<file path="src/rtl/serial_sub_n.sv">
// serial_sub_n: bit-serial add/subtract unit.
// One bit pair is processed per clock, LSB first, after an operation is
// accepted in IDLE. The result is assembled in D from the MSB side so that,
// once WIDTH bits have been processed, D holds the result in natural order.
// Bout carries the final borrow (sub) or carry (add); V flags two's-complement
// overflow of the completed operation.

module serial_sub_n #(
  parameter int WIDTH = 8
) (
  input  logic             clk,
  input  logic             rst,
  input  logic             start,
  input  logic             mode,
  input  logic [WIDTH-1:0] A,
  input  logic [WIDTH-1:0] B,
  input  logic             Bin,
  output logic [WIDTH-1:0] D,
  output logic             Bout,
  output logic             V,
  output logic             busy,
  output logic             done
);

  // Counter only needs to reach WIDTH-1; it is compared against LAST_BIT
  // rather than WIDTH so it never has to hold a value one past the end.
  localparam int              CW       = $clog2(WIDTH);
  localparam logic [CW-1:0]   LAST_BIT = CW'(WIDTH - 1);

  typedef enum logic [1:0] {
    ST_IDLE  = 2'd0,
    ST_SHIFT = 2'd1,
    ST_DONE  = 2'd2
  } state_t;

  state_t           state_q, state_d;
  logic [WIDTH-1:0] a_q, a_d;
  logic [WIDTH-1:0] b_q, b_d;
  logic             mode_q, mode_d;
  logic             cb_q, cb_d;
  logic [CW-1:0]    cnt_q, cnt_d;
  logic [WIDTH-1:0] res_q, res_d;
  logic             bout_q, bout_d;
  logic             v_q, v_d;

  logic             a_bit;
  logic             b_bit;
  logic             sum_bit;
  logic             cb_next;
  logic             last_bit;

  // Single-bit full adder / full subtractor on the current operand LSBs.
  always_comb begin
    a_bit    = a_q[0];
    b_bit    = b_q[0];
    sum_bit  = a_bit ^ b_bit ^ cb_q;
    last_bit = (cnt_q == LAST_BIT);
    if (mode_q) begin
      cb_next = (a_bit & b_bit) | (cb_q & (a_bit ^ b_bit));
    end else begin
      cb_next = (~a_bit & b_bit) | (~(a_bit ^ b_bit) & cb_q);
    end
  end

  // State and datapath registers; reset clears everything, including the
  // latched operands, and overrides any in-flight operation.
  always_ff @(posedge clk) begin
    if (rst) begin
      state_q <= ST_IDLE;
      a_q     <= '0;
      b_q     <= '0;
      mode_q  <= 1'b0;
      cb_q    <= 1'b0;
      cnt_q   <= '0;
      res_q   <= '0;
      bout_q  <= 1'b0;
      v_q     <= 1'b0;
    end else begin
      state_q <= state_d;
      a_q     <= a_d;
      b_q     <= b_d;
      mode_q  <= mode_d;
      cb_q    <= cb_d;
      cnt_q   <= cnt_d;
      res_q   <= res_d;
      bout_q  <= bout_d;
      v_q     <= v_d;
    end
  end

  // Next-state logic: DONE always lasts one cycle and start is only looked
  // at while IDLE, so requests during SHIFT/DONE are simply dropped.
  always_comb begin
    state_d = state_q;
    case (state_q)
      ST_IDLE: begin
        if (start) begin
          state_d = ST_SHIFT;
        end
      end
      ST_SHIFT: begin
        if (last_bit) begin
          state_d = ST_DONE;
        end
      end
      ST_DONE: begin
        state_d = ST_IDLE;
      end
      default: begin
        state_d = ST_IDLE;
      end
    endcase
  end

  // Datapath next values: latch operands on acceptance, then shift one bit
  // per SHIFT cycle; the published flags only change on the final bit.
  always_comb begin
    a_d    = a_q;
    b_d    = b_q;
    mode_d = mode_q;
    cb_d   = cb_q;
    cnt_d  = cnt_q;
    res_d  = res_q;
    bout_d = bout_q;
    v_d    = v_q;
    case (state_q)
      ST_IDLE: begin
        if (start) begin
          a_d    = A;
          b_d    = B;
          mode_d = mode;
          cb_d   = Bin;
          cnt_d  = '0;
        end
      end
      ST_SHIFT: begin
        a_d   = {1'b0, a_q[WIDTH-1:1]};
        b_d   = {1'b0, b_q[WIDTH-1:1]};
        res_d = {sum_bit, res_q[WIDTH-1:1]};
        cb_d  = cb_next;
        cnt_d = cnt_q + CW'(1);
        if (last_bit) begin
          bout_d = cb_next;
          v_d    = cb_q ^ cb_next;
        end
      end
      default: begin
      end
    endcase
  end

  // Status outputs decoded purely from the state, so busy and done are
  // mutually exclusive by construction.
  always_comb begin
    busy = (state_q == ST_SHIFT);
    done = (state_q == ST_DONE);
  end

  assign D    = res_q;
  assign Bout = bout_q;
  assign V    = v_q;

endmodule

</file>
<file path="config.mk">
export PLATFORM = ihp-sg13g2
export DESIGN_NAME = serial_sub_n
export DESIGN_NICKNAME = d
export VERILOG_FILES = /design/src/rtl/serial_sub_n.sv
export SDC_FILE = /design/constraint.sdc
export NUM_CORES = 1
export LEC_CHECK = 0
export BUFFER_PORTS_ARGS = -buffer_cell sg13g2_buf_2
export CAP_MARGIN = 15
export CORE_AREA = 20 20 88 124
export DETAILED_ROUTE_END_ITERATION = 7
export DIE_AREA = 0 0 108 144
export GPL_TIMING_DRIVEN = 0
export PLACE_DENSITY = 0.72
export SLEW_MARGIN = 15
export SYNTH_ARGS = -nofsm -noshare
export SYNTH_HDL_FRONTEND = slang
export SYNTH_SLANG_ARGS = --single-unit
</file>
<file path="constraint.sdc">
create_clock -name clk -period 2 [get_ports clk]
set_input_delay 0.6 -clock clk [delete_from_list [all_inputs] [get_ports clk]]
set_output_delay 0.6 -clock clk [all_outputs]
set_load 0.005 [all_outputs]
</file>
After elaboration in Yosys (flattened, before gate mapping)

Index checks and enable logic that the tools add are counted.
W data, S select, Z words.

Output and inout bits: 12
Bits in registers: 33
Word-level logic and storage cells: 44
Input bits: 21

Bitwise gates (word level): 11
Muxes and demuxes: 12
Eq/ne operators: 5
Reduce and logical (&&, ||, !) cells: 6
$add $sub $neg: 1

Operator list:

| operator              | number |
|---|---|
| $pmux W8 S2           | 2 |
| $mux W8               | 2 |
| $reduce_and A2 Y1     | 4 |
| $pmux W3 S2           | 1 |
| $and A1 B1 Y1         | 4 |
| $mux W2               | 2 |
| $pmux W2 S2           | 1 |
| $add A3 B1 Y3 const B | 1 |
| $eq A3 B3 Y1 const B  | 1 |
| $mux W3               | 1 |
| $xor A1 B1 Y1         | 3 |
| $eq A2 B1 Y1 const B  | 1 |
| $eq A2 B2 Y1 const B  | 1 |
| $logic_not A2 Y1      | 1 |
| $mux W1               | 2 |
| $ne A2 B1 Y1 const B  | 1 |
| $ne A2 B2 Y1 const B  | 1 |
| $not A1 Y1            | 2 |
| $or A1 B1 Y1          | 2 |
| $pmux W1 S2           | 1 |
| $reduce_bool A2 Y1    | 1 |

Longest topological paths before layout

Depth in word-level cells: 6
Gate-level depth with buffers: 7
Gate-level depth less buffers: 4

Worst setup path after synthesis

OpenSTA, ideal clock, no wires.

Path kind: input to register
Start: in start
End: reg a_q[2]
Stages: 6
Setup time: 0.127 ns
Path slack: 0.818 ns
Required time: 1.873 ns
Buffers on the path: 2
Arrival time: 1.055 ns
Path through: inv_1 > a21o_1 > buf_4 > buf_8 > nor2_2 > nor3_2

Longest elaborated chain between the ends: 2

RTL lines:

| item                        | RTL line | source |
|---|---|---|
| start: declaration          | 13       | `input logic start,` |
| $ne A2 B2 Y1 (no line)      | --       |  |
| $reduce_and A2 Y1 (no line) | --       |  |
| end signal: assignment      | 70       | `a_q <= '0;` |
| end signal: assignment      | 80       | `a_q <= a_d;` |
| end: declaration            | 37       | `logic [WIDTH-1:0] a_q, a_d;` |

Every way passes these cells.
A chain may end at the register's enable or synchronous reset.

Worst setup path after layout

Start: reg state_q[0]
End: out busy

Longest elaborated chain between the ends: 1

RTL lines:

| item                     | RTL line | source |
|---|---|---|
| start: declaration       | 36       | `state_t state_q, state_d;` |
| start signal: assignment | 79       | `state_q <= state_d;` |
| $eq A2 B1 Y1             | 155      | `busy = (state_q == ST_SHIFT);` |
| end: declaration         | 21       | `output logic busy,` |

Every way passes these cells.

==> results.md <==
* Seq cells post-synth at 33
* Clk buf depth at 2
* RePlAce Congestion at 0.498
* Post-Layout Inst Area at 0.00408 mm2
* Startpoint Class: register
* Sink Count at 33
* CP endpoint: busy
* HP Start: D[0]
* Post-Syn Instances at 185
* Post-CTS Setup Inserts at 0
* Detailed Place HPWL at 4310 um
* # rows at 26
* Layout cell share with drive strength beyond 1 at 27.3%
* Die Width at 108 um
* Maximum vdd ir drop at 0.00786 V
* Global-route usage over all layers at 5.53%
* Final Non-Filler Cells at 275
* Tcrit/Tclk final at 94.0%
* DR WL/cell at 20.5 um
* Clk Latency, worst-skew pair at 230 ps
* Grt ovf at 0
* Vias at 1391
* Total power at 1.45 mW
* Post-synthesis xor/xnor area fraction at 1.75%
* Worst setup path startpoint: state_q[0]
* Clk pwr share at 23.6%
* Area share of and/or/nand/nor cells after synthesis at 24.4%
* CTS resizes at 2
* Pwr dens at 356 mW/mm2
* Largest net degree at the start of global routing at 9
* Internal power at 1.19 mW
* Reg2reg setup slack at 520 ps
* R2R cell count at 10
* Fill cells at 367
* Mux contribution to synthesized area at 8.76%
* CTS tree: done
* # Taps at 0
* Full die area at 0.0156 mm2
* Largest family of logic cells by synthesized area: simple AND/OR/NAND/NOR gates
* Logic pwr share at 11.1%
* Kind of critical path: reg -> out
* Pins over their fanout limit at 0
* Number of I/O port buffers at 31
* I/O Pins at 33
* Highest cell delay on the worst timing path at 220 ps
* First-pass detailed-route iteration total at 4
* Most common cell after layout, fill and taps aside: buf_2
* Placed cells at 259
* Status: finished clean
* Starting density of the core at 49.8%
* Worst-margin pin slew at 251 ps
* F_max at 532 MHz
* ANT nets after route at 0
* Crit-path max FO at 8
* Clock-pin slew on the worst setup and hold paths at 40 ps
* Hold slack at 297 ps
* Final hold vios at 0
* Initial DRC count at 62
* Post-CTS Hold Buffers at 0
* Endpoint type of the worst setup path: primary output
* Final Max Slew Viols at 0
* DR vias/cell at 5.06
* ANT cells at 0
* RSZ-0062 raised after global routing: false
* Compound-gate portion of the synthesized area at 8.21%
* Most frequent cells in the layout: buf_2 (35), dfrbpq_1 (33), tiehi (33), nor2_1 (26), nand2_1 (21)
* Sw power at 261 uW
* Placement Cell Area at 0.00391 mm2
* Core Area at 0.00665 mm2
* Setup-failing EPs final at 0
* Clock Tree Root: buf_4
* Critical path arrival at 1280 ps
* Synth unique cells at 30
* Crit path cell chain: buf_16 > buf_2 > nand2b_2 > buf_8 > buf_8 > buf_2 > inv_2 > buf_2 > buf_2
* H-tree Lvls at 3
* Critical path required time at 1400 ps
* Reg power frac at 65.3%
* Post-Syn Area at 0.00331 mm2
* Initial antenna violation count at 0
* CP max stage cell: dfrbpq_1
* Final #Nets at 291
* CTS Buf Count at 9
* Setup Skew at 3.08 ps
* Sw Ratio at 18.0%
* Leakage at 181 nW
* First-pass GRT wire length at 9260 um
* Die Ht at 144 um
* Sequential area share after synthesis at 48.8%
* Critical Path Most Common Cell: buf_2
* Synth-to-Final Area Change at 23.2%
* Worst reg2reg path startpoint: state_q[0]
* Setup TNS at 0 ps
* Vias in the first global route at 1507
* Reg2reg end: a_q[3]
* Post-Route WL at 5640 um
* DRC at 0
* Rel. slew slack at 90.0%
* Minimum clock period at 1880 ps
* Syn avg cell area at 17.9 um2
* Max cap viols at 0
* Worst min path class: reg -> reg
* Ys Warns at 1
==> flip-flops by register name (all words and copies together) (netlist names) <==
| register | cells |
|---|---|
| a_q | 8 |
| cb_q | 1 |
| state_q | 2 |
| cnt_q | 3 |
| V | 1 |
| b_q | 8 |
| Bout | 1 |
| mode_q | 1 |
| D | 8 |
==> worst min path at each step <==
stage               endpoint  slack (ps)  cells past startpoint
floorplan                  V         280                      2
global placement        D[0]         290                      2
detailed placement      D[0]         290                      2
CTS                     D[0]         300                      2
global route            D[0]         330                      2
finish                  D[0]         300                      2
==> power groups by stage <==
stage          clock (mW)  combinational [mW]  sequential [mW]
3_3_place_gp            0               0.154            0.958
4_1_cts             0.351               0.163            0.949
6_report            0.342               0.162            0.948
5_1_grt             0.383               0.179            0.951
2_1_floorplan           0               0.122            0.954
3_5_place_dp            0               0.161            0.959
==> cell type report <==
type / count / area [um2] / area share [%]
clock buffers: 9 / 131 / 3.20
clock inverters: 7 / 38.1 / 0.933
tie cells: 33 / 240 / 5.87
multi-input cells: 134 / 1430 / 35.0
inverters: 5 / 34.5 / 0.844
flip-flops and latches: 33 / 1620 / 39.6
plain buffers: 12 / 229 / 5.60
repair buffers: 42 / 367 / 8.98
==> logic make-up (layout without fill, tap and decap cells) <==
group / Yosys count / count (layout)
xor+xnor: 4 / 4
mux: 16 / 16
flops: 33 / 33
simple gates: 87 / 87
other cells: 1 / 33
compound gates: 27 / 27
buf+inv: 17 / 75
==> synth_stat cells <==
cell / count / area [um2]
nand3b_1: 1 / 12.7
nor2_1: 26 / 189
dfrbpq_1: 33 / 1620
nand2_1: 21 / 152
nor3_1: 7 / 63.5
or3_1: 1 / 12.7
buf_8: 3 / 70.8
inv_2: 1 / 7.26
mux2_1: 16 / 290
buf_2: 1 / 9.07
inv_1: 3 / 16.3
nor2b_1: 6 / 54.4
nand2b_2: 1 / 14.5
nor2_2: 10 / 109
o21ai_1: 6 / 54.4
a21oi_1: 13 / 118
xnor2_1: 3 / 43.5
inv_4: 1 / 10.9
a221oi_1: 2 / 29.0
a22oi_1: 4 / 43.4
nor3_2: 10 / 163
buf_4: 2 / 29.0
a21oi_2: 1 / 14.5
buf_16: 2 / 90.7
tiehi: 1 / 7.26
and2_1: 3 / 27.2
a21o_1: 1 / 12.7
nand2b_1: 1 / 9.07
buf_1: 4 / 29.0
xor2_1: 1 / 14.5
==> routing by layer <==
metal	share of wire, %	wire, um	track usage (%)	vias to the layer above
Metal1	-	-	-	790
Metal2	60	3360	15.5	591
Metal3	39	2190	7.70	10
Metal4	1.6	88	0	0
Metal5	0	0	0	-
==> per-stage QoR <==
step	util, %	setup WS, ps
final	61.4	120
after global routing	61.4	18.4
after CTS	61.3	56.5
after detailed placement	58.8	173
after global placement	57.6	649
after floorplan	-	818
==> worst max-delay path, delay by kind of cell (launching register included) <==
kind / cells / cell delay [ps]
and+or+nand+nor: 1 / 70
buffers and inverters: 8 / 770
DFF: 1 / 220
Power figures use the tool's default switching activity.
